**src/rtl/uart_rx_ctrl.sv**
```systemverilog
// rtl/uart_rx_ctrl.sv - UART receive sequencer: line sync, start detect, framing, hold register
// Decisions are taken only on sample_tick edges; rx_ack is honoured on every clk edge.
module uart_rx_ctrl #(
  parameter int OVERSAMPLE = 8,
  parameter int DATA_BITS  = 8
) (
  input  logic       clk,
  input  logic       rst_n,
  input  logic       sample_tick,
  input  logic       rx_datain,
  input  logic       rx_ack,
  output logic [7:0] rx_data,
  output logic       data_valid,
  output logic       frame_error,
  output logic       overrun_error,
  output logic       checkstop,
  output logic       busy
);

  localparam int TW = $clog2(OVERSAMPLE);
  localparam logic [TW-1:0] HALF_M1  = TW'(OVERSAMPLE / 2 - 1);
  localparam logic [TW-1:0] FULL_M1  = TW'(OVERSAMPLE - 1);
  localparam logic [2:0]    LAST_BIT = 3'(DATA_BITS - 1);

  typedef enum logic [2:0] {
    IDLE,
    START,
    DATA,
    STOP,
    BRK
  } state_t;

  state_t        state_q, state_d;
  logic          sync1_q, sync1_d;
  logic          rx_s_q, rx_s_d;
  logic [TW-1:0] tick_cnt_q, tick_cnt_d;
  logic [2:0]    bit_cnt_q, bit_cnt_d;
  logic [7:0]    shift_q, shift_d;
  logic [7:0]    rx_data_q, rx_data_d;
  logic          data_valid_q, data_valid_d;
  logic          frame_error_q, frame_error_d;
  logic          overrun_error_q, overrun_error_d;
  logic          checkstop_q, checkstop_d;
  logic          busy_q, busy_d;

  always_comb begin
    state_d         = state_q;
    sync1_d         = rx_datain;
    rx_s_d          = sync1_q;
    tick_cnt_d      = tick_cnt_q;
    bit_cnt_d       = bit_cnt_q;
    shift_d         = shift_q;
    rx_data_d       = rx_data_q;
    data_valid_d    = data_valid_q;
    frame_error_d   = 1'b0;
    overrun_error_d = overrun_error_q;

    if (rx_ack) begin
      data_valid_d    = 1'b0;
      overrun_error_d = 1'b0;
    end

    if (sample_tick) begin
      case (state_q)
        IDLE: begin
          if (!rx_s_q) begin
            tick_cnt_d = '0;
            state_d    = START;
          end
        end
        START: begin
          tick_cnt_d = tick_cnt_q + 1'b1;
          if (tick_cnt_q == HALF_M1) begin
            if (rx_s_q) begin
              state_d = IDLE;
            end else begin
              tick_cnt_d = '0;
              bit_cnt_d  = '0;
              state_d    = DATA;
            end
          end
        end
        DATA: begin
          tick_cnt_d = tick_cnt_q + 1'b1;
          if (tick_cnt_q == FULL_M1) begin
            shift_d   = {rx_s_q, shift_q[7:1]};
            bit_cnt_d = bit_cnt_q + 1'b1;
            if (bit_cnt_q == LAST_BIT) begin
              tick_cnt_d = '0;
              state_d    = STOP;
            end
          end
        end
        STOP: begin
          tick_cnt_d = tick_cnt_q + 1'b1;
          if (tick_cnt_q == FULL_M1) begin
            if (rx_s_q) begin
              // A simultaneous ack frees the holding register, so the load wins.
              if (!data_valid_q || rx_ack) begin
                rx_data_d    = shift_q >> (8 - DATA_BITS);
                data_valid_d = 1'b1;
              end else begin
                overrun_error_d = 1'b1;
              end
              state_d = IDLE;
            end else begin
              frame_error_d = 1'b1;
              state_d       = BRK;
            end
          end
        end
        BRK: begin
          if (rx_s_q) state_d = IDLE;
        end
        default: state_d = IDLE;
      endcase
    end

    checkstop_d = (state_d == STOP);
    busy_d      = (state_d != IDLE);
  end

  always_ff @(posedge clk or negedge rst_n) begin
    if (!rst_n) begin
      state_q         <= IDLE;
      sync1_q         <= 1'b1;
      rx_s_q          <= 1'b1;
      tick_cnt_q      <= '0;
      bit_cnt_q       <= '0;
      shift_q         <= '0;
      rx_data_q       <= '0;
      data_valid_q    <= 1'b0;
      frame_error_q   <= 1'b0;
      overrun_error_q <= 1'b0;
      checkstop_q     <= 1'b0;
      busy_q          <= 1'b0;
    end else begin
      state_q         <= state_d;
      sync1_q         <= sync1_d;
      rx_s_q          <= rx_s_d;
      tick_cnt_q      <= tick_cnt_d;
      bit_cnt_q       <= bit_cnt_d;
      shift_q         <= shift_d;
      rx_data_q       <= rx_data_d;
      data_valid_q    <= data_valid_d;
      frame_error_q   <= frame_error_d;
      overrun_error_q <= overrun_error_d;
      checkstop_q     <= checkstop_d;
      busy_q          <= busy_d;
    end
  end

  assign rx_data       = rx_data_q;
  assign data_valid    = data_valid_q;
  assign frame_error   = frame_error_q;
  assign overrun_error = overrun_error_q;
  assign checkstop     = checkstop_q;
  assign busy          = busy_q;

endmodule

```
**config.mk**
```make
export PLATFORM = asap7
export DESIGN_NAME = uart_rx_ctrl
export DESIGN_NICKNAME = d
export VERILOG_FILES = /design/src/rtl/uart_rx_ctrl.sv
export SDC_FILE = /design/constraint.sdc
export NUM_CORES = 1
export LEC_CHECK = 0
export BUFFER_PORTS_ARGS = -buffer_cell BUFx2_ASAP7_75t_R
export CORE_ASPECT_RATIO = 1.5
export CORE_MARGIN = 3
export CORE_UTILIZATION = 50
export CORNER = BC
export CTS_CLUSTER_SIZE = 24
export DETAILED_ROUTE_END_ITERATION = 6
export HOLD_SLACK_MARGIN = 8.0
export PLACE_DENSITY_LB_ADDON = 0.05
export SKIP_CTS_REPAIR_TIMING = 1
export SLEW_MARGIN = 10
export SYNTH_ARGS = -nofsm -noshare
export SYNTH_HDL_FRONTEND = slang
export SYNTH_SLANG_ARGS = --single-unit
```
**constraint.sdc**
```tcl
# times in ps, capacitances in fF
create_clock -name clk -period 230 [get_ports clk]
set_clock_uncertainty 15 [all_clocks]
set_input_delay 46 -clock clk [delete_from_list [all_inputs] [get_ports clk]]
set_output_delay 46 -clock clk [all_outputs]
set_load 2 [all_outputs]
```
==> results of run 1 <==
[worst reg2reg max path, delay by kind of cell, from the launching register on]
family	cells	stage delay, ps
and+or+nand+nor	3	102
DFF	1	46
buffers and inverters	1	24
AOI/OAI and AO/OA	1	14
[registers in the layout (all words and copies together) (netlist names), 3 cells and up]
name / cells
bit_cnt_q: 3
rx_data: 8
shift_q: 8
state_q: 3
tick_cnt_q: 3
[Yosys cell counts, types with 2 or more instances]
cell         instances
AOI211x1             2
NAND2x1             15
BUFx4f               4
OA21x2              19
AO221x1              2
AO211x2              2
INVx1               34
AND2x2               5
DFFASRHQNx1         32
BUFx2                4
OR3x1                3
OA211x2              2
AND5x1               2
AO21x1               2
BUFx6f               2
OA31x2               2
NOR3x1               3
OR5x1                2
AND4x1               6
AND3x1               2
OR4x1               11
AOI21x1              2
NOR2x1               4
[worst paths after layout]
kind	cells after the start	from	slack, ps	to
min reg2reg	1	rx_s_d$_DFF_PN1_	17	rx_s_q$_DFF_PN1_
max reg2reg	5	tick_cnt_q[2]$_DFFE_PN0P_	26	rx_data[5]$_DFFE_PN0P_
max	5	tick_cnt_q[2]$_DFFE_PN0P_	26	rx_data[5]$_DFFE_PN0P_
min	1	rst_n	10	shift_q[4]$_DFFE_PN0P_
min in group clk	2	sample_tick	11	frame_error$_DFF_PN0_
max in group asynchronous	1	rst_n	144	rx_s_d$_DFF_PN1_
[cell usage in the layout (no fill, tap or decap)]
master        n
INVx1        34
DFFASRHQNx1  32
TIEHIx1      32
BUFx2        25
OA21x2       19
NAND2x1      15
OR4x1        11
BUFx3        10
AND4x1        6
AND2x2        5
NOR2x1        4
OR3x1         3
NOR3x1        3
OA211x2       2
AND5x1        2
OA31x2        2
AOI211x1      2
AND3x1        2
OR5x1         2
AO211x2       2
AOI21x1       2
AO221x1       2
AO21x1        2
BUFx8         2
AND4x2        1
OAI21x1       1
OR2x2         1
OAI22x1       1
NAND3x1       1
OR4x2         1
AND5x2        1
AO22x1        1
[metal layers]
metal	track usage, %	wire, microns	vias to the layer above
M7	0	0	-
M4	1.03	21	18
M3	8.13	284	63
M5	1.30	14	0
M2	6.06	155	1005
M6	0	0	0
M1	-	-	662
[layout make-up]
| cell class | instances | area [sq um] | area share, % |
|---|---|---|---|
| Inverter | 34 | 1.49 | 4.89 |
| Clock buffer | 7 | 0.714 | 2.35 |
| Sequential cell | 32 | 12.1 | 39.9 |
| Timing Repair Buffer | 30 | 2.33 | 7.68 |
| Tie cell | 32 | 1.40 | 4.61 |
| Multi-Input combinational cell | 94 | 10.5 | 34.6 |
| Tap cell | 62 | 1.81 | 5.95 |
[power breakdown]
group | internal [uW] | total, uW | switching (uW)
clock | 68.2 | 136 | 67.6
sequential | 300 | 356 | 56.0
combinational | 185 | 382 | 197
[stage by stage]
step / std cells / total power, uW / worst slack (ps)
2_1_floorplan: 202 / 660 / 24.1
3_3_place_gp: 281 / 739 / 31.4
3_5_place_dp: 281 / 744 / 29.0
4_1_cts: 288 / 877 / 26.2
5_1_grt: 291 / 906 / 21.6
6_report: 291 / 874 / 25.8
[logic make-up after synthesis]
family / count (synthesis)
and+or+nand+nor: 58
buffers and inverters: 44
AOI/OAI and AO/OA: 36
DFF: 32
other: 1
==> metrics.yaml, run 1 <==
cells_and_area:
  antenna_cells: 0
  design_area_sq_um: 30.4
  fillers: 263
  areaGrowthSynthToFinish_pct: 20.5
  drive_gt1_share_pct: 31.0
  fin_util_pct: 63.4
  nNetsFinal: 234
yosys:
  yosysTopAreaCell: "DFFASRHQNx1"
  ys_seq_area_share_pct: 48.1
  ys_warn_count: 1
  synth-simple-area-share_pct: 23.8
  synthTopCellsByArea: "DFFASRHQNx1 (48%), OA21x2 (7.7%), INVx1 (5.9%), NAND2x1 (5.2%), OR4x1 (4.5%)"
  synth_cells: 171
  synthArstFlopShare_pct: 100
  synth_compound_area_share_pct: 17.9
  synth_top_flop_cell: "DFFASRHQNx1"
  synth_seq_cells: 32
  synth_area_sq_um: 25.2
  synth_area_per_cell_sq_um: 0.148
  synth-xor-area-share_pct: 0
  synth_comb_area_leader: "simple AND/OR/NAND/NOR gates"
  synth_top_area_share_pct: 48.1
  synthAdderAreaFrac_pct: 0
  synth.distinct_cells: 32
cts:
  cts_buffers: 5
  root_buffer: "BUFx2"
  clock_latency_ps: 37
  clkSinkCount: 32
  clkSlewWorstSetupHoldPaths_ps: 21
  cts_tree: "built"
  cts_max_path_buffers: 2
  ctsHtreeMaxLevel: 2
global_route:
  grt_max_degree: 33
  grt_pass1_wl_microns: 773
  grt_pass1_vias: 1645
  grt_use_total_pct: 3.45
  grt-ovfl-total: 0
timing:
  fmaxAchievable_mhz: 4900
  hold_ws_ps: 9.59
  period_needed_ps: 204
  rsz0062_at_grt: "no"
  tns_ps: 0
  slew_headroom_pct: 67.4
  finalMaxSlewViolations: 0
  tightest_slew_ps: 104
  hold_viol: 0
  setup_violations: 0
  timing.final.crit_share_pct: 88.8
power_and_ir_drop:
  cellLeakagePower_uw: 0.0134
  powerDensity_mw_per_mm2: 28800
  ir_drop_uv: 9900
place:
  dpl_cell_area_sq_um: 29.5
  gp_congestion: 0.517
  dpl.hpwl_microns: 371
  port_buffers: 17
worst_setup_path:
  endpoint_kind: "flip-flop"
  critPathSlowestCell: "DFFASRHQNx1"
  cp_cell_sequence: "OR3x1 -> OR5x1 -> BUFx3 -> OR4x1 -> OA21x2"
  worstPathArrival_ps: 222
  cp_max_fo: 10
  path_class: "reg2reg"
  cp.required_ps: 248
  critPathLaunchType: "flip-flop"
  critPathBufInv: 1
  cpLargestDelayFamily: "simple AND/OR/NAND/NOR gates"
  slowest_delay_ps: 46
die:
  dieArea_sq_um: 173
  die_y_microns: 14.7
  core_area_sq_um: 47.9
  ios: 18
  initial_utilization_pct: 52.6
  num_rows: 31
  dieWidth_microns: 11.8
route:
  wl_microns: 476
  drt-pass1-iter-count: 3
  routed_via_density: 6.01
  drtIter0Drc: 39
  remaining_drc_errors: 0
  vias: 1748
  ant_nets: 0
  detail_route.wl_per_cell_microns: 1.64
hold_path:
  min_path_type: "in2async"
run_status:
  status: "finished clean"
job:
  max-cap-violations: 0
Note: power is estimated with default switching activity, not from simulation.
==> run 2: changes to the inputs <==
- CELL_PAD_IN_SITES_DETAIL_PLACEMENT: default -> 1
- CELL_PAD_IN_SITES_GLOBAL_PLACEMENT: default -> 1
- CORE_MARGIN: 3 -> default
- CORE_UTILIZATION: 50 -> 48
==> metrics.yaml, run 2 (same netlist as run 1, synthesis figures left out) <==
run_status:
  status: "finished clean"
job:
  max-cap-violations: 0  # unchanged
route:
  drtIter0Drc: 28  # -28%
  remaining_drc_errors: 0  # unchanged
  detail_route.wl_per_cell_microns: 1.65  # +0.86%
  wl_m3_microns: 299  # +5.3%
  m4_length_microns: 19  # -9.5%
  vias: 1710  # -2.2%
  routed_via_density: 5.76  # -4.2%
  wl_m2_microns: 153  # -1.3%
  drt-pass1-iter-count: 2  # -1
  wl_microns: 490  # +2.9%
  ant_nets: 0  # unchanged
worst_setup_path:
  r2r_setup_slack_ps: 17  # -9 ps
  cp.required_ps: 239  # -9 ps
  worstPathArrival_ps: 222  # about the same
  r2r_cells: 5  # unchanged
  critPathLaunchType: "flip-flop"
  cp_max_fo: 10  # unchanged
  worst_r2r_endpoint: "overrun_error$_DFF_PN0_"
  path_class: "reg2reg"
  endpoint_kind: "flip-flop"
  r2r_start: "tick_cnt_q[1]$_DFFE_PN0P_"
power_and_ir_drop:
  combPwrFrac_pct: 43.4  # -0.3 points
  swShare_pct: 36.6  # -0.068 points
  p_sw_uw: 320  # about the same
  ir_drop_uv: 9490  # -4.2%
  p_int_uw: 554  # +0.20%
  pwr-share-seq_pct: 41.2  # +0.4 points
  powerDensity_mw_per_mm2: 28400  # -1.1%
  cellLeakagePower_uw: 0.0137  # +2.3%
  power.clock.fraction_pct: 15.4  # about the same
timing:
  finalMaxSlewViolations: 0  # unchanged
  setup_violations: 0  # unchanged
  rsz0062_at_grt: "no"
  slew_headroom_pct: 80.4  # +13 points
  tns_ps: 0  # unchanged
  period_needed_ps: 213  # +8.78 ps
  fmaxAchievable_mhz: 4690  # -4.1%
  timing.final.crit_share_pct: 92.6  # +3.8 points
  hold_viol: 0  # unchanged
  tightest_slew_ps: 62.6  # -41.8 ps
die:
  initial_utilization_pct: 49.6  # -3.0 points
  core_area_sq_um: 50.9  # +6.1%
  num_rows: 32  # +3.2%
  dieArea_sq_um: 86.1  # -50%
  ios: 18  # unchanged
  die_y_microns: 10.9  # -26%
  dieWidth_microns: 7.92  # -33%
cts:
  ctsHtreeMaxLevel: 2  # unchanged
  cts_tree: "built"
  clkSinkCount: 32  # unchanged
  clkSlewWorstSetupHoldPaths_ps: 20  # about the same
  clock_latency_ps: 37  # about the same
  cts_max_path_buffers: 2  # unchanged
  root_buffer: "BUFx2"
  cts_buffers: 5  # unchanged
cells_and_area:
  final_cell_mix: "INVx1 (34), DFFASRHQNx1 (32), TIEHIx1 (32)"
  nNetsFinal: 238  # +1.7%
  drive_gt1_share_pct: 32.2  # +1.2 points
  areaGrowthSynthToFinish_pct: 21.9
  fin_util_pct: 60.5  # -3.0 points
  antenna_cells: 0  # unchanged
  final_common_cell: "INVx1"
global_route:
  grt_max_degree: 23  # -30%
  grt_use_total_pct: 7.33  # +3.9 points
  grt_pass1_vias: 1751  # +6.4%
  grt-ovfl-total: 0  # unchanged
  grt_pass1_wl_microns: 793  # +2.6%
place:
  gp_congestion: 0.515  # -0.31%
  dpl.hpwl_microns: 384  # +3.6%
  port_buffers: 17  # unchanged
hold_path:
  min_path_type: "in2async"
[run 2: changes by cell type in the layout (fill, tap and decap cells not counted), sizes merged]
cell / previous run / this run
BUF: 37 / 41
[run 2: layout make-up]
class	instances	area [sq um]
tie cells	32	1.40
well taps	64	1.87
multi-input cells	94	10.5
repair buffers	34	2.64
clock buffers	7	0.714
inverters	34	1.49
flip-flops and latches	32	12.1
fillers	389	20.1
[run 2: worst max-delay path by stage]
stage / startpoint / end / slack [ps] / depth (start not counted)
2_1_floorplan: tick_cnt_q[1]$_DFFE_PN0P_ / overrun_error$_DFF_PN0_ / 24 / 5
5_1_grt: tick_cnt_q[1]$_DFFE_PN0P_ / overrun_error$_DFF_PN0_ / 13 / 5
6_report: tick_cnt_q[1]$_DFFE_PN0P_ / overrun_error$_DFF_PN0_ / 17 / 5
3_5_place_dp: tick_cnt_q[1]$_DFFE_PN0P_ / overrun_error$_DFF_PN0_ / 21 / 5
4_1_cts: tick_cnt_q[1]$_DFFE_PN0P_ / overrun_error$_DFF_PN0_ / 18 / 5
3_3_place_gp: tick_cnt_q[1]$_DFFE_PN0P_ / overrun_error$_DFF_PN0_ / 25 / 5
[run 2: worst max-delay path: stages (launching register included)]
cell and delay (ps):
DFFASRHQNx1 60, OR3x1 29, OR5x1 39, BUFx3 23, OR3x1 24, AOI21x1 9
[run 2: per-stage QoR]
step / instances / power [uW] / hold WS (ps) / worst slack (ps) / cell area, sq um
finish: 297 / 875 / 9.22 / 17.0 / 30.7
detailed placement: 284 / 745 / 18.0 / 21.4 / 29.6
floorplan: 202 / 660 / 5.21 / 24.1 / 26.6
CTS: 291 / 877 / -9.05 / 18.5 / 30.3
global route: 297 / 904 / 7.65 / 12.7 / 30.7
global placement: 284 / 736 / 16.6 / 24.6 / 29.6
[run 2: per-layer routing]
layer	share of wire (%)	GRT usage, %	vias to the layer above
M1	-	-	670
M2	31	13.1	968
M3	61	17.5	52
M4	3.9	1.56	20
M5	3.7	2.81	0
M6	0	0	0
M7	0	0	-
[run 2: power by group through the flow]
stage               Sequential, uW  Clock (uW)  Combinational (uW)
floorplan                      357           0                 303
global placement               365           0                 370
detailed placement             367           0                 377
CTS                            361         136                 379
global route                   365         141                 397
finish                         360         135                 380
==> run 3: changes to the inputs <==
- PLACE_DENSITY_LB_ADDON: 0.05 -> 0.12
==> metrics.yaml, run 3 (same netlist as run 1, synthesis figures left out) <==
run_status:
  status: "finished clean"
cells_and_area:
  drive_gt1_share_pct: 31.3  # -0.88 points
  final_cells: 294  # -1.0%
  final_cell_mix: "INVx1 (34), DFFASRHQNx1 (32), TIEHIx1 (32)"
  areaGrowthSynthToFinish_pct: 20.8
  nNetsFinal: 234  # -1.7%
  final_common_cell: "INVx1"
  antenna_cells: 0  # unchanged
die:
  core_area_sq_um: 50.9  # unchanged
  dieArea_sq_um: 86.1  # unchanged
  initial_utilization_pct: 49.6  # unchanged
  dieWidth_microns: 7.92  # unchanged
  ios: 18  # unchanged
  die_y_microns: 10.9  # unchanged
  num_rows: 32  # unchanged
cts:
  cts_buffers: 5  # unchanged
  clkSlewWorstSetupHoldPaths_ps: 23  # +3 ps
  ctsHtreeMaxLevel: 2  # unchanged
  clkSinkCount: 32  # unchanged
  clock_latency_ps: 37  # about the same
  cts_tree: "built"
  cts_max_path_buffers: 2  # unchanged
  root_buffer: "BUFx2"
timing:
  finalMaxSlewViolations: 0  # unchanged
  hold_viol: 0  # unchanged
  timing.final.crit_share_pct: 90.8  # -1.8 points
  tightest_slew_ps: 113  # +50.8 ps
  period_needed_ps: 209  # -4.17 ps
  rsz0062_at_grt: "no"
  fmaxAchievable_mhz: 4790  # +2.0%
  tns_ps: 0  # unchanged
  setup_violations: 0  # unchanged
  slew_headroom_pct: 64.6  # -16 points
hold_path:
  min_path_type: "in2reg"
job:
  max-cap-violations: 0  # unchanged
route:
  detail_route.wl_per_cell_microns: 1.68  # +2.1%
  vias: 1719  # +0.53%
  ant_nets: 0  # unchanged
  drtIter0Drc: 10  # -64%
  wl_microns: 495  # +1.0%
  drt-pass1-iter-count: 4  # +2
  m4_length_microns: 22  # +16%
  routed_via_density: 5.85  # +1.6%
  wl_m2_microns: 155  # +1.3%
  remaining_drc_errors: 0  # unchanged
  wl_m3_microns: 303  # +1.3%
global_route:
  grt_use_total_pct: 7.55  # +0.22 points
  grt_pass1_wl_microns: 816  # +2.9%
  grt_pass1_vias: 1687  # -3.7%
  grt-ovfl-total: 0  # unchanged
  grt_max_degree: 33  # +43%
worst_setup_path:
  worstPathArrival_ps: 220  # -2 ps
  critPathLaunchType: "flip-flop"
  cp.required_ps: 241  # +2 ps
  path_class: "reg2reg"
  endpoint_kind: "flip-flop"
  cp_max_fo: 10  # unchanged
power_and_ir_drop:
  cellLeakagePower_uw: 0.0134  # -2.2%
  p_total_uw: 878  # +0.36%
  ir_drop_uv: 12500  # +32%
  powerDensity_mw_per_mm2: 28800  # +1.3%
place:
  port_buffers: 17  # unchanged
  gp_congestion: 0.520  # +0.85%
  dpl.hpwl_microns: 373  # -2.9%
  dpl.cell_count: 282  # -0.70%
==> run 3: cell types whose count changed in the layout (fill, tap and decap cells not counted), sizes merged <==
| cell | before | now |
|---|---|---|
| BUF | 41 | 37 |
| INV | 34 | 35 |
==> run 3: where the power goes <==
| part | switching [uW] | internal (uW) |
|---|---|---|
| Clock | 71.6 | 66.3 |
| Combinational | 198 | 185 |
| Sequential | 57.2 | 300 |
==> run 3: area by class of cell <==
cell class,instances,area [sq um]
sequential,32,12.1
timing repair buffer,30,2.32
tap,64,1.87
clock inverter,1,0.0729
fill,377,20.4
inverter,34,1.49
clock buffer,7,0.671
tie,32,1.40
multi-input combinational,94,10.5
==> run 3: metal layers <==
| layer | vias up | track usage (%) |
|---|---|---|
| M1 | 663 | - |
| M2 | 975 | 14.4 |
| M3 | 61 | 17.7 |
| M4 | 18 | 1.81 |
| M5 | 2 | 2.15 |
| M6 | 0 | 0 |
| M7 | - | 0 |
==> run 3: through the flow <==
| stage | hold WS [ps] | instance area, sq um | utilization (%) | worst slack [ps] |
|---|---|---|---|---|
| finish | 10.7 | 30.5 | 59.9 | 21.2 |
| global route | 10.1 | 30.5 | 59.9 | 17.8 |
| CTS | -9.08 | 30.2 | 59.3 | 23.9 |
| detailed placement | 18.7 | 29.4 | 57.9 | 25.1 |
| global placement | 17.2 | 29.4 | 57.9 | 26.7 |
| floorplan | 5.21 | 26.6 | - | 24.1 |
==> run 3: worst paths after layout <==
path / slack [ps] / depth (start not counted) / start / endpoint
worst min-delay path: 11 / 3 / rx_ack / overrun_error$_DFF_PN0_
max in group asynchronous: 131 / 2 / rst_n / rx_s_d$_DFF_PN1_
min in group asynchronous: 15 / 2 / rst_n / rx_data[4]$_DFFE_PN0P_
worst min register to register: 15 / 1 / rx_s_d$_DFF_PN1_ / rx_s_q$_DFF_PN1_
worst max-delay path: 21 / 4 / state_q[0]$_DFF_PN0_ / checkstop$_DFF_PN0_
worst max register to register: 21 / 4 / state_q[0]$_DFF_PN0_ / checkstop$_DFF_PN0_
==> run 3: worst max-delay path, cell delays in order, from the launching register on <==
cell         delay (ps)
DFFASRHQNx1          70
INVx1                30
AND5x1               34
OA31x2               24
AND4x1               21
